**config.mk**
```make
export PLATFORM = asap7
export DESIGN_NAME = csr_uart_flat
export DESIGN_NICKNAME = d
export VERILOG_FILES = /design/src/rtl/csr_uart_pkg.sv /design/src/rtl/csr_uart_if.sv /design/src/rtl/csr_uart_sync_fifo.sv /design/src/rtl/csr_uart.sv /design/src/flat_wrapper.sv
export SDC_FILE = /design/constraint.sdc
export NUM_CORES = 1
export LEC_CHECK = 0
export ABC_AREA = 1
export BUFFER_PORTS_ARGS = -buffer_cell BUFx3_ASAP7_75t_R
export CAP_MARGIN = 20
export CORE_UTILIZATION = 48
export CORNER = TC
export CTS_CLUSTER_DIAMETER = 15
export DETAILED_ROUTE_END_ITERATION = 8
export GPL_TIMING_DRIVEN = 1
export PLACE_DENSITY = 0.69
export SYNTH_ARGS = -nofsm -noshare
export SYNTH_HDL_FRONTEND = slang
export SYNTH_SLANG_ARGS = --single-unit
```
**constraint.sdc**
```tcl
# times in ps, capacitances in fF
create_clock -name clk -period 460 [get_ports clk]
set_clock_uncertainty 15 [all_clocks]
set_input_delay 92 -clock clk [delete_from_list [all_inputs] [get_ports clk]]
set_output_delay 92 -clock clk [all_outputs]
set_load 2 [all_outputs]
```
**src/rtl/csr_uart_pkg.sv**
```systemverilog
// Shared CSR addresses, UART status bit positions and FSM state encoding.
package csr_uart_pkg;

  localparam logic [11:0] CSR_UART = 12'hbc0;
  // Simulation-only character print port; decoded outside this block.
  localparam logic [11:0] CSR_SIM  = 12'hbc1;

  localparam logic [2:0] MOD_WRITE = 3'd1;

  localparam int ST_RX_VALID     = 8;
  localparam int ST_TX_FULL      = 9;
  localparam int ST_TX_IDLE      = 10;
  localparam int ST_RX_OVERRUN   = 11;
  localparam int ST_RX_FRAME_ERR = 12;

  typedef enum logic [1:0] {
    S_IDLE,
    S_START,
    S_DATA,
    S_STOP
  } uart_state_e;

endpackage

```
**src/rtl/csr_uart_if.sv**
```systemverilog
// CSR port bundle: request side driven by the pipeline, response by the peripheral.
interface csr_uart_if;
  logic        read;
  logic [2:0]  modify;
  logic [31:0] wdata;
  logic [11:0] addr;
  logic [31:0] rdata;
  logic        valid;

  modport master (output read, modify, wdata, addr, input rdata, valid);
  modport slave  (input read, modify, wdata, addr, output rdata, valid);
endinterface

```
**src/rtl/csr_uart_sync_fifo.sv**
```systemverilog
// Single-clock FIFO; pointers carry one extra wrap bit to tell full from empty.
module csr_uart_sync_fifo #(
  parameter int WIDTH = 8,
  parameter int LOG   = 3
) (
  input  logic             clk,
  input  logic             rstn,
  input  logic             push,
  input  logic [WIDTH-1:0] wdata,
  input  logic             pop,
  output logic [WIDTH-1:0] rdata,
  output logic             empty,
  output logic             full
);

  localparam int DEPTH = 2 ** LOG;

  logic [WIDTH-1:0] mem [DEPTH];
  logic [LOG:0]     wr_ptr;
  logic [LOG:0]     rd_ptr;

  assign empty = (wr_ptr == rd_ptr);
  assign full  = (wr_ptr[LOG] != rd_ptr[LOG]) && (wr_ptr[LOG-1:0] == rd_ptr[LOG-1:0]);
  assign rdata = mem[rd_ptr[LOG-1:0]];

  // Pointer update; a push while full is dropped, a pop while empty is ignored.
  always_ff @(posedge clk or negedge rstn) begin
    if (!rstn) begin
      wr_ptr <= '0;
      rd_ptr <= '0;
    end else begin
      if (push && !full)  wr_ptr <= wr_ptr + 1'b1;
      if (pop  && !empty) rd_ptr <= rd_ptr + 1'b1;
    end
  end

  // Storage write; contents need no reset since the pointers gate visibility.
  always_ff @(posedge clk) begin
    if (push && !full) mem[wr_ptr[LOG-1:0]] <= wdata;
  end

endmodule

```
**src/rtl/csr_uart.sv**
```systemverilog
// CSR-mapped 8N1 UART: TX bytes queue in a FIFO, RX keeps one byte for software.
module csr_uart
  import csr_uart_pkg::*;
#(
  parameter int CLOCK_DIVIDE = 868,
  parameter int FIFO_LOG     = 3
) (
  input  logic      clk,
  input  logic      rstn,
  csr_uart_if.slave bus,
  output logic      tx,
  input  logic      rx
);

  localparam int BAUD_W = (CLOCK_DIVIDE > 2) ? $clog2(CLOCK_DIVIDE) : 1;
  localparam logic [BAUD_W-1:0] BAUD_LAST = BAUD_W'(CLOCK_DIVIDE - 1);
  // Edge detection already costs a cycle, so the start sample lands at CLOCK_DIVIDE/2.
  localparam logic [BAUD_W-1:0] BAUD_MID  = BAUD_W'((CLOCK_DIVIDE / 2) - 1);

  logic [11:0]       addr_p1;
  logic              read_p1, hit_p1, push_p1;
  logic [31:0]       status;
  logic [7:0]        fifo_rdata;
  logic              fifo_empty, fifo_full, tx_idle;
  uart_state_e       tx_state, tx_state_n, rx_state, rx_state_n;
  logic [7:0]        tx_shift, tx_shift_n, rx_shift, rx_shift_n;
  logic [2:0]        tx_bit, tx_bit_n, rx_bit, rx_bit_n;
  logic [BAUD_W-1:0] tx_baud, tx_baud_n, rx_baud, rx_baud_n;
  logic              tx_pop, rx_done_ok, rx_done_bad;
  logic              rx_meta, rx_sync, rx_prev;
  logic [7:0]        rx_byte;
  logic              rx_valid, rx_overrun, rx_frame_err;
  logic              unused_wdata;

  assign unused_wdata = ^bus.wdata[31:8];

  // Request stage: capture address and read so the data phase follows one cycle later.
  always_ff @(posedge clk or negedge rstn) begin
    if (!rstn) begin
      addr_p1 <= '0;
      read_p1 <= 1'b0;
    end else begin
      addr_p1 <= bus.addr;
      read_p1 <= bus.read && (bus.addr == CSR_UART);
    end
  end

  assign hit_p1    = (addr_p1 == CSR_UART);
  assign push_p1   = hit_p1 && (bus.modify == MOD_WRITE);
  assign tx_idle   = fifo_empty && (tx_state == S_IDLE);
  assign bus.valid = read_p1 || (hit_p1 && (bus.modify != 3'd0));
  assign bus.rdata = read_p1 ? status : 32'h0;

  // Status word as seen in the data phase, before any read-clear takes effect.
  always_comb begin
    status                  = '0;
    status[7:0]             = rx_byte;
    status[ST_RX_VALID]     = rx_valid;
    status[ST_TX_FULL]      = fifo_full;
    status[ST_TX_IDLE]      = tx_idle;
    status[ST_RX_OVERRUN]   = rx_overrun;
    status[ST_RX_FRAME_ERR] = rx_frame_err;
  end

  csr_uart_sync_fifo #(.WIDTH(8), .LOG(FIFO_LOG)) u_fifo (
    .clk   (clk),
    .rstn  (rstn),
    .push  (push_p1),
    .wdata (bus.wdata[7:0]),
    .pop   (tx_pop),
    .rdata (fifo_rdata),
    .empty (fifo_empty),
    .full  (fifo_full)
  );

  // TX next state: pop only on a registered non-empty FIFO, chain frames from STOP.
  always_comb begin
    tx_state_n = tx_state;
    tx_shift_n = tx_shift;
    tx_bit_n   = tx_bit;
    tx_baud_n  = tx_baud + 1'b1;
    tx_pop     = 1'b0;
    case (tx_state)
      S_IDLE: begin
        tx_baud_n = '0;
        if (!fifo_empty) begin
          tx_pop     = 1'b1;
          tx_shift_n = fifo_rdata;
          tx_bit_n   = '0;
          tx_state_n = S_START;
        end
      end
      S_START: begin
        if (tx_baud == BAUD_LAST) begin
          tx_baud_n  = '0;
          tx_state_n = S_DATA;
        end
      end
      S_DATA: begin
        if (tx_baud == BAUD_LAST) begin
          tx_baud_n  = '0;
          tx_shift_n = {1'b1, tx_shift[7:1]};
          tx_bit_n   = tx_bit + 3'd1;
          if (tx_bit == 3'd7) tx_state_n = S_STOP;
        end
      end
      S_STOP: begin
        if (tx_baud == BAUD_LAST) begin
          tx_baud_n = '0;
          if (!fifo_empty) begin
            tx_pop     = 1'b1;
            tx_shift_n = fifo_rdata;
            tx_bit_n   = '0;
            tx_state_n = S_START;
          end else begin
            tx_state_n = S_IDLE;
          end
        end
      end
      default: tx_state_n = S_IDLE;
    endcase
  end

  // TX control registers; reset aborts any frame and forces the line idle.
  always_ff @(posedge clk or negedge rstn) begin
    if (!rstn) begin
      tx_state <= S_IDLE;
      tx_bit   <= '0;
      tx_baud  <= '0;
    end else begin
      tx_state <= tx_state_n;
      tx_bit   <= tx_bit_n;
      tx_baud  <= tx_baud_n;
    end
  end

  // TX shift register; only meaningful while a frame is active.
  always_ff @(posedge clk) begin
    tx_shift <= tx_shift_n;
  end

  assign tx = (tx_state == S_START) ? 1'b0 :
              (tx_state == S_DATA)  ? tx_shift[0] : 1'b1;

  // RX synchronizer plus one history flop for falling-edge detection.
  always_ff @(posedge clk or negedge rstn) begin
    if (!rstn) begin
      rx_meta <= 1'b1;
      rx_sync <= 1'b1;
      rx_prev <= 1'b1;
    end else begin
      rx_meta <= rx;
      rx_sync <= rx_meta;
      rx_prev <= rx_sync;
    end
  end

  // RX next state: mid-bit sampling, early return to IDLE after the stop sample.
  always_comb begin
    rx_state_n  = rx_state;
    rx_shift_n  = rx_shift;
    rx_bit_n    = rx_bit;
    rx_baud_n   = rx_baud + 1'b1;
    rx_done_ok  = 1'b0;
    rx_done_bad = 1'b0;
    case (rx_state)
      S_IDLE: begin
        rx_baud_n = '0;
        if (rx_prev && !rx_sync) rx_state_n = S_START;
      end
      S_START: begin
        if (rx_baud == BAUD_MID) begin
          rx_baud_n  = '0;
          rx_bit_n   = '0;
          rx_state_n = rx_sync ? S_IDLE : S_DATA;
        end
      end
      S_DATA: begin
        if (rx_baud == BAUD_LAST) begin
          rx_baud_n  = '0;
          rx_shift_n = {rx_sync, rx_shift[7:1]};
          rx_bit_n   = rx_bit + 3'd1;
          if (rx_bit == 3'd7) rx_state_n = S_STOP;
        end
      end
      S_STOP: begin
        if (rx_baud == BAUD_LAST) begin
          rx_state_n  = S_IDLE;
          rx_done_ok  = rx_sync;
          rx_done_bad = !rx_sync;
        end
      end
      default: rx_state_n = S_IDLE;
    endcase
  end

  // RX control registers.
  always_ff @(posedge clk or negedge rstn) begin
    if (!rstn) begin
      rx_state <= S_IDLE;
      rx_bit   <= '0;
      rx_baud  <= '0;
    end else begin
      rx_state <= rx_state_n;
      rx_bit   <= rx_bit_n;
      rx_baud  <= rx_baud_n;
    end
  end

  // RX shift register; contents only matter once a full frame has been sampled.
  always_ff @(posedge clk) begin
    rx_shift <= rx_shift_n;
  end

  // Holding register and sticky flags; a hardware set beats a same-cycle read-clear.
  always_ff @(posedge clk or negedge rstn) begin
    if (!rstn) begin
      rx_byte      <= '0;
      rx_valid     <= 1'b0;
      rx_overrun   <= 1'b0;
      rx_frame_err <= 1'b0;
    end else begin
      if (rx_done_ok) rx_byte <= rx_shift;
      if (rx_done_ok)   rx_valid <= 1'b1;
      else if (read_p1) rx_valid <= 1'b0;
      if (rx_done_ok && rx_valid) rx_overrun <= 1'b1;
      else if (read_p1)           rx_overrun <= 1'b0;
      if (rx_done_bad)  rx_frame_err <= 1'b1;
      else if (read_p1) rx_frame_err <= 1'b0;
    end
  end

endmodule

```
**src/flat_wrapper.sv**
```systemverilog
// flat-port wrapper written by rule: the top's interface ports become plain ports
module csr_uart_flat import csr_uart_pkg::*;
#(
  parameter int CLOCK_DIVIDE = 868,
  parameter int FIFO_LOG     = 3
)
  (clk, rstn, tx, rx, bus_read, bus_modify, bus_wdata, bus_addr, bus_rdata, bus_valid);
  csr_uart_if bus_i ();
  input  logic clk;
  input  logic rstn;
  output logic tx;
  input  logic rx;
  input wire logic [$bits(bus_i.read)-1:0] bus_read;
  input wire logic [$bits(bus_i.modify)-1:0] bus_modify;
  input wire logic [$bits(bus_i.wdata)-1:0] bus_wdata;
  input wire logic [$bits(bus_i.addr)-1:0] bus_addr;
  output wire logic [$bits(bus_i.rdata)-1:0] bus_rdata;
  output wire logic [$bits(bus_i.valid)-1:0] bus_valid;
  assign bus_i.read = bus_read;
  assign bus_i.modify = bus_modify;
  assign bus_i.wdata = bus_wdata;
  assign bus_i.addr = bus_addr;
  assign bus_rdata = bus_i.rdata;
  assign bus_valid = bus_i.valid;
  csr_uart #(.CLOCK_DIVIDE(CLOCK_DIVIDE), .FIFO_LOG(FIFO_LOG)) u_core (.clk(clk), .rstn(rstn), .bus(bus_i), .tx(tx), .rx(rx));
endmodule
```
==> qor.txt, run 1 <==
==================================================================================================
Post-synthesis instance total                                                                  942
Worst-case clock buffer depth                                                                    2
Commonest non-fill, non-tap cell in the layout                                               INVx1
Max Clock Freq                                                                            2.29 GHz
M2 track demand over resource in global routing                                              18.5%
Synth Flop Type                                                                           DFFHQNx1
Clk pwr share                                                                                46.9%
Peak VDD IR                                                                                2730 µV
Grt M3 use                                                                                   15.5%
Min-delay worst type                                                                  input port to flip-flop
Share of flip-flops with an asynchronous set or reset after synthesis                        44.8%
# placed instances                                                                            1132
Crit path DAT                                                                               330 ps
Post-layout nets                                                                              1095
Core region area                                                                           264 µm²
Slew Limit Fails                                                                                 0
Number of setup violations in the final report                                                   0
Grt total ovfl                                                                                   0
Count of clock tree sinks                                                                      145
Port Buffer Count                                                                               41
Initial core utilization                                                                     48.5%
Outcome                                                                               finished, final reports clean
Layout Cells excl Fill                                                                        1177
Largest net degree at the start of global routing                                               54
Global placer's final weighted congestion                                                    0.520
M4 Use GR                                                                                    1.75%
Number of filler instances in the final layout                                                1379
Highest fanout seen on the critical path                                                         6
Remaining routing DRC violations                                                                 0
Worst-Margin Slew                                                                           211 ps
Kind of end point of the critical path                                                primary output
Commonest non-fill, non-tap cells in the layout                                       INVx1, OAI21x1, DFFHQNx1
Share of the core filled with cells in the final layout                                      53.8%
Worst Reg-to-Reg Cells                                                                           8
Wire length of the first global-routing pass                                               3450 µm
Top-Level Pins                                                                                  85
Static leakage power                                                                      0.122 µW
Setup WS post-layout                                                                       23.4 ps
Tcrit/Tclk final                                                                             94.9%
# rows                                                                                          60
Sum of negative setup slack                                                                   0 ps
Summed instance area of the synthesized netlist                                            128 µm²
Max-Slew Margin vs Limit                                                                     34.0%
Layer carrying the most global-route usage                                                      M2
CTS Root Cell                                                                                BUFx4
Unique cell type count in the Yosys netlist                                                     40
Routed WL per cell                                                                         1.76 µm
Clock tree from TritonCTS                                                                    built
Area overhead of the layout relative to synthesis                                            10.9%
Startpoint types                                                                         flip-flop
Maximum Capacitance Violations                                                                   0
Full die area                                                                              336 µm²
Share of post-route cells with drive strength above 1                                        21.2%
Register bit total from synthesis                                                              145
P per Cell Area                                                                        5660 nW/µm²
GRT Util Overall                                                                             7.76%
Final hold viol count                                                                            0
Min Tclk post-route                                                                         437 ps
Height of the chip                                                                         18.3 µm
Number of H-tree levels                                                                          4
TritonCTS Buffers                                                                               17
Width of the die                                                                           18.3 µm
Net Sw Frac                                                                                  31.7%
Worst setup slack before clock tree synthesis                                              87.7 ps
Data required, critical path                                                                353 ps
Critical path start-end classification                                                flip-flop to primary output
Diodes inserted                                                                                  0
Routed wire length                                                                         2070 µm
Setup repair after global routing missed its margin                                          false
First DRT Iteration DRCs                                                                        84
Antenna Nets Post-Route                                                                          0
Total design power                                                                          804 µW
Fraction of power consumed by combinational cells                                            11.7%
Detailed Routing Iterations Pass 1                                                               3
Internal power of the cells                                                                 549 µW
Via count of the first global-routing pass                                                    7283
Vias                                                                                          7762
Proportion of power drawn by flip-flops and latches                                          41.3%
Placed wire-length estimate                                                                1420 µm
Later-pin clock latency in the skew report                                                   86 ps
Yosys warning total                                                                              1
Switching component of the power                                                            255 µW
Via density per instance                                                                      6.59
Clock transition time at the flip-flop clock pins of the worst setup and hold paths          19 ps
Avg Synthesized Cell Area                                                                0.136 µm²
Hold Path Cell Cnt                                                                               2
Post-CTS Setup Bufs                                                                              0
Post-synthesis sequential area ratio                                                         37.4%
==================================================================================================
[per-layer routing]
metal / share of wire (%) / routed length, µm
M2: 41 / 850
M3: 50 / 1030
M4: 6.3 / 131
M5: 2.8 / 59
M6: 0 / 0
M7: 0 / 0
[cell usage after synthesis, types with 3 or more instances]
| cell | n | share of area [%] |
|---|---|---|
| BUFx2 | 46 | 2.6 |
| BUFx3 | 7 | 0.48 |
| BUFx4f | 4 | 0.36 |
| INVx1 | 142 | 4.8 |
| OA21x2 | 6 | 0.48 |
| OR3x1 | 9 | 0.61 |
| XNOR2x1 | 3 | 0.41 |
| AND3x1 | 32 | 2.2 |
| NOR2x1 | 70 | 4.8 |
| AOI21x1 | 36 | 3.3 |
| DFFASRHQNx1 | 65 | 19 |
| AO21x1 | 50 | 3.4 |
| XOR2x2 | 13 | 1.6 |
| NAND3x1 | 71 | 8.9 |
| AND4x1 | 6 | 0.48 |
| INVx2 | 4 | 0.18 |
| DFFHQNx1 | 80 | 18 |
| BUFx6f | 12 | 1.4 |
| NAND2x2 | 64 | 7.3 |
| OA211x2 | 3 | 0.27 |
| NAND2x1 | 67 | 4.6 |
| AND2x2 | 13 | 0.89 |
| NOR3x1 | 3 | 0.38 |
| OAI21x1 | 108 | 9.8 |
| NOR2x2 | 8 | 0.91 |
[stage by stage]
step | cell area, µm² | hold slack [ps]
2_1_floorplan | 132 | 31.6
3_3_place_gp | 134 | 32.0
5_1_grt | 142 | 1.32
4_1_cts | 142 | 4.85
6_report | 142 | 7.42
3_5_place_dp | 134 | 33.1
[final timing paths]
path                                               from                      end  slack, ps
max in group asynchronous                          rstn        u_core.rx_baud[0]        306
worst max register to register  u_core.u_fifo.rd_ptr[2]  u_core.u_fifo.mem[3][2]         87
min in group asynchronous                          rstn        u_core.tx_baud[3]         13
worst min-delay path                        bus_addr[8]        u_core.addr_p1[8]          7
worst max-delay path            u_core.u_fifo.rd_ptr[2]            bus_rdata[10]         23
worst min register to register           u_core.rx_meta           u_core.rx_sync         29
[state kept, by name, summed over array words and instances, names as in the netlist, 2 cells and up]
signal and cells:
u_core.rx_byte 8, u_core.u_fifo.rd_ptr 4, u_core.rx_bit 3, u_core.rx_shift 8
u_core.u_fifo.mem 64, u_core.tx_baud 10, u_core.tx_state 2, u_core.rx_state 2
u_core.tx_shift 8, u_core.tx_bit 3, u_core.rx_baud 10, u_core.addr_p1 12
u_core.u_fifo.wr_ptr 4
[kinds of logic (layout without fill, tap and decap cells)]
kind of cell    count (synthesis)  after routing  synth area share (%)
simple gates                  352            352                  32.3
other cells                     2             84                0.0683
compound gates                206            206                  17.6
xor+xnor                       19             19                  2.42
flops                         145            145                  37.4
buf+inv                       218            251                  10.2
[critical path, stage by stage, from the launching register on]
cell,delay (ps)
DFFASRHQNx1,95
XNOR2x1,41
AND4x2,54
AND3x1,32
BUFx3,20
[power groups by stage]
stage	Clock (µW)	Sequential, µW	Combinational (µW)
2_1_floorplan	0	342	81.1
3_3_place_gp	0	343	91.9
3_5_place_dp	0	343	92.8
4_1_cts	379	333	94.9
5_1_grt	393	332	99.9
6_report	377	333	94.5
[area by class of cell]
cell class | count | area, µm² | share of cell area (%)
Multi-Input combinational cell | 577 | 67.0 | 47.2
Clock buffer | 18 | 3.81 | 2.68
Tie cell | 84 | 3.67 | 2.59
Sequential cell | 145 | 48.0 | 33.8
Timing Repair Buffer | 71 | 6.25 | 4.40
Clock inverter | 14 | 3.25 | 2.29
Inverter | 148 | 6.60 | 4.65
Tap cell | 120 | 3.50 | 2.46
[repair_timing]
action                                 4_1_cts  5_1_grt
endpoints found under the hold margin       13        0
resized for setup                            0        0
hold buffers                                13        0
(Power assumes the default switching activity.)
==> run 2: changes to the inputs <==
--- a/config.mk
+++ b/config.mk
@@ -8,12 +8,14 @@
 export ABC_AREA = 1
 export BUFFER_PORTS_ARGS = -buffer_cell BUFx3_ASAP7_75t_R
 export CAP_MARGIN = 20
+export CELL_PAD_IN_SITES_DETAIL_PLACEMENT = 1
+export CELL_PAD_IN_SITES_GLOBAL_PLACEMENT = 1
 export CORE_UTILIZATION = 48
 export CORNER = TC
 export CTS_CLUSTER_DIAMETER = 15
 export DETAILED_ROUTE_END_ITERATION = 8
 export GPL_TIMING_DRIVEN = 1
-export PLACE_DENSITY = 0.69
+export PLACE_DENSITY = 0.82
 export SYNTH_ARGS = -nofsm -noshare
 export SYNTH_HDL_FRONTEND = slang
 export SYNTH_SLANG_ARGS = --single-unit
==> run 2 against run 1 <==
Compared with the run above:
- non-clock buffer count is 6 higher
- register-to-register slack better by 8 ps
- global-route usage is 0.87 points higher
- largest cell class unchanged
- largest power group unchanged
==> qor.txt, run 2 (same netlist as run 1, synthesis figures left out) <==
==================================================================================================
Outcome                                                                               finished, final reports clean
Via count of the first global-routing pass                                                    7845   +7.7%
GRT Util Overall                                                                             8.63%   +0.87 points
Routed WL per cell                                                                         1.93 µm   +9.7%
Initial core utilization                                                                     48.5%   unchanged
Sum of negative setup slack                                                                   0 ps   unchanged
TritonCTS Buffers                                                                               17   unchanged
Cell area after placement                                                                  135 µm²   +0.48%
Total design power                                                                          773 µW   -3.9%
Length of routed M4 wiring                                                                  103 µm   -21%
Clock tree from TritonCTS                                                                    built
Min-delay worst type                                                                  input port to flip-flop
Slew Limit Fails                                                                                 0   unchanged
Wire length of the first global-routing pass                                               3820 µm   +11%
Worst setup slack before clock tree synthesis                                              93.0 ps   +5.27 ps
Post-CTS Setup Bufs                                                                              0   unchanged
Full die area                                                                              336 µm²   unchanged
Setup WS post-layout                                                                       23.8 ps   +0.395 ps
Setup repair after global routing missed its margin                                          false
Count of clock tree sinks                                                                      145   unchanged
Commonest non-fill, non-tap cells in the layout                                       INVx1, OAI21x1, DFFHQNx1
Worst hold-check slack                                                                     8.50 ps   +1.08 ps
Wire length on M3                                                                          1200 µm   +16%
Height of the chip                                                                         18.3 µm   unchanged
First DRT Iteration DRCs                                                                       124   +48%
Vias                                                                                          7862   +1.3%
Highest metal layer with signal wires                                                           M5
Crit path DAT                                                                               329 ps   about the same
Port Buffer Count                                                                               41   unchanged
Remaining routing DRC violations                                                                 0   unchanged
Area of all placed cells without fillers                                                   141 µm²   -1.0%
P per Cell Area                                                                        5500 nW/µm²   -2.9%
Clock transition time at the flip-flop clock pins of the worst setup and hold paths          17 ps   -2 ps
Largest net degree at the start of global routing                                               54   unchanged
Width of the die                                                                           18.3 µm   unchanged
Static leakage power                                                                      0.123 µW   +0.66%
Number of H-tree levels                                                                          4   unchanged
Diodes inserted                                                                                  0   unchanged
Later-pin clock latency in the skew report                                                   85 ps   about the same
DRT M2 WL                                                                                   926 µm   +8.9%
Number of cells upsized or downsized after cts                                                   0   unchanged
Antenna Nets Post-Route                                                                          0   unchanged
Min Tclk post-route                                                                         436 ps   -0.395 ps
Post-layout nets                                                                              1101   +0.55%
Share of post-route cells with drive strength above 1                                        21.5%   +0.35 points
Area overhead of the layout relative to synthesis                                            9.73%
Commonest non-fill, non-tap cell in the layout                                               INVx1
Startpoint types                                                                         flip-flop
Worst-case clock buffer depth                                                                    2   unchanged
# rows                                                                                          60   unchanged
Number of setup violations in the final report                                                   0   unchanged
Top-Level Pins                                                                                  85   unchanged
Grt total ovfl                                                                                   0   unchanged
Highest fanout seen on the critical path                                                        10   +4
Core region area                                                                           264 µm²   unchanged
Peak VDD IR                                                                                2760 µV   +1.2%
Max-Slew Margin vs Limit                                                                     34.7%   +0.74 points
Final hold viol count                                                                            0   unchanged
Data required, critical path                                                                353 ps   about the same
Detailed Routing Iterations Pass 1                                                               4   +1
Critical path start-end classification                                                flip-flop to primary output
Maximum Capacitance Violations                                                                   0   unchanged
Via density per instance                                                                      6.65   +0.77%
Placed wire-length estimate                                                                1630 µm   +15%
CTS Root Cell                                                                                BUFx4
Worst-Margin Slew                                                                           209 ps   -2.37 ps
Flip-flop count of the largest register, all copies and words added                             64   unchanged
Cts hold-fix bufs                                                                               13   unchanged
Routed wire length                                                                         2290 µm   +10%
Kind of end point of the critical path                                                primary output
Max Clock Freq                                                                            2.29 GHz   about the same
Tcrit/Tclk final                                                                             94.8%   about the same
Global placer's final weighted congestion                                                    0.521   +0.33%
==================================================================================================
-- run 2: cell count changes in the layout (fill, tap and decap cells not counted), sizes merged --
cell and delta:
BUF +7, CKINVDC -8, INV +7
-- run 2: power breakdown --
part	internal (µW)	switching, µW
Clock	188	157
Sequential	325	8.01
Combinational	29.4	65.4
-- run 2: cell type report --
type	instances	area, µm²
Clock inverter	13	1.05
Timing Repair Buffer	77	6.90
Sequential cell	145	48.0
Tap cell	120	3.50
Inverter	148	6.60
Tie cell	84	3.67
Clock buffer	19	3.88
Fill cell	1778	124
Multi-Input combinational cell	577	67.0
-- run 2: path summary, 6_finish.rpt --
kind / startpoint / end / slack [ps] / cells after the start
worst max-delay path: u_core.tx_state[0] / tx / 24 / 5
worst min-delay path: bus_addr[8] / u_core.addr_p1[8] / 8 / 2
worst max register to register: u_core.u_fifo.wr_ptr[2] / u_core.u_fifo.mem[1][2] / 95 / 7
worst min register to register: u_core.rx_meta / u_core.rx_sync / 29 / 1
max in group asynchronous: rstn / u_core.addr_p1[9] / 303 / 2
min in group asynchronous: rstn / u_core.rx_overrun / 17 / 1
-- run 2: critical path, cell delays in order (launching register included) --
cell,delay (ps)
DFFASRHQNx1,92
INVx1,32
NOR2x1,30
INVx1,39
OA21x2,33
BUFx3,18
-- run 2: per-layer routing --
layer  GRT usage, %  up-vias
M1                -     3093
M2             19.7     4470
M3             18.3      240
M4             1.67       59
M5             2.29        0
M6                0        0
M7                0        -
-- run 2: per-stage QoR --
| stage | utilization, % | cells |
|---|---|---|
| floorplan | - | 1024 |
| global placement | 51.0 | 1138 |
| detailed placement | 51.0 | 1138 |
| CTS | 53.2 | 1183 |
| global route | 53.2 | 1183 |
| finish | 53.2 | 1183 |
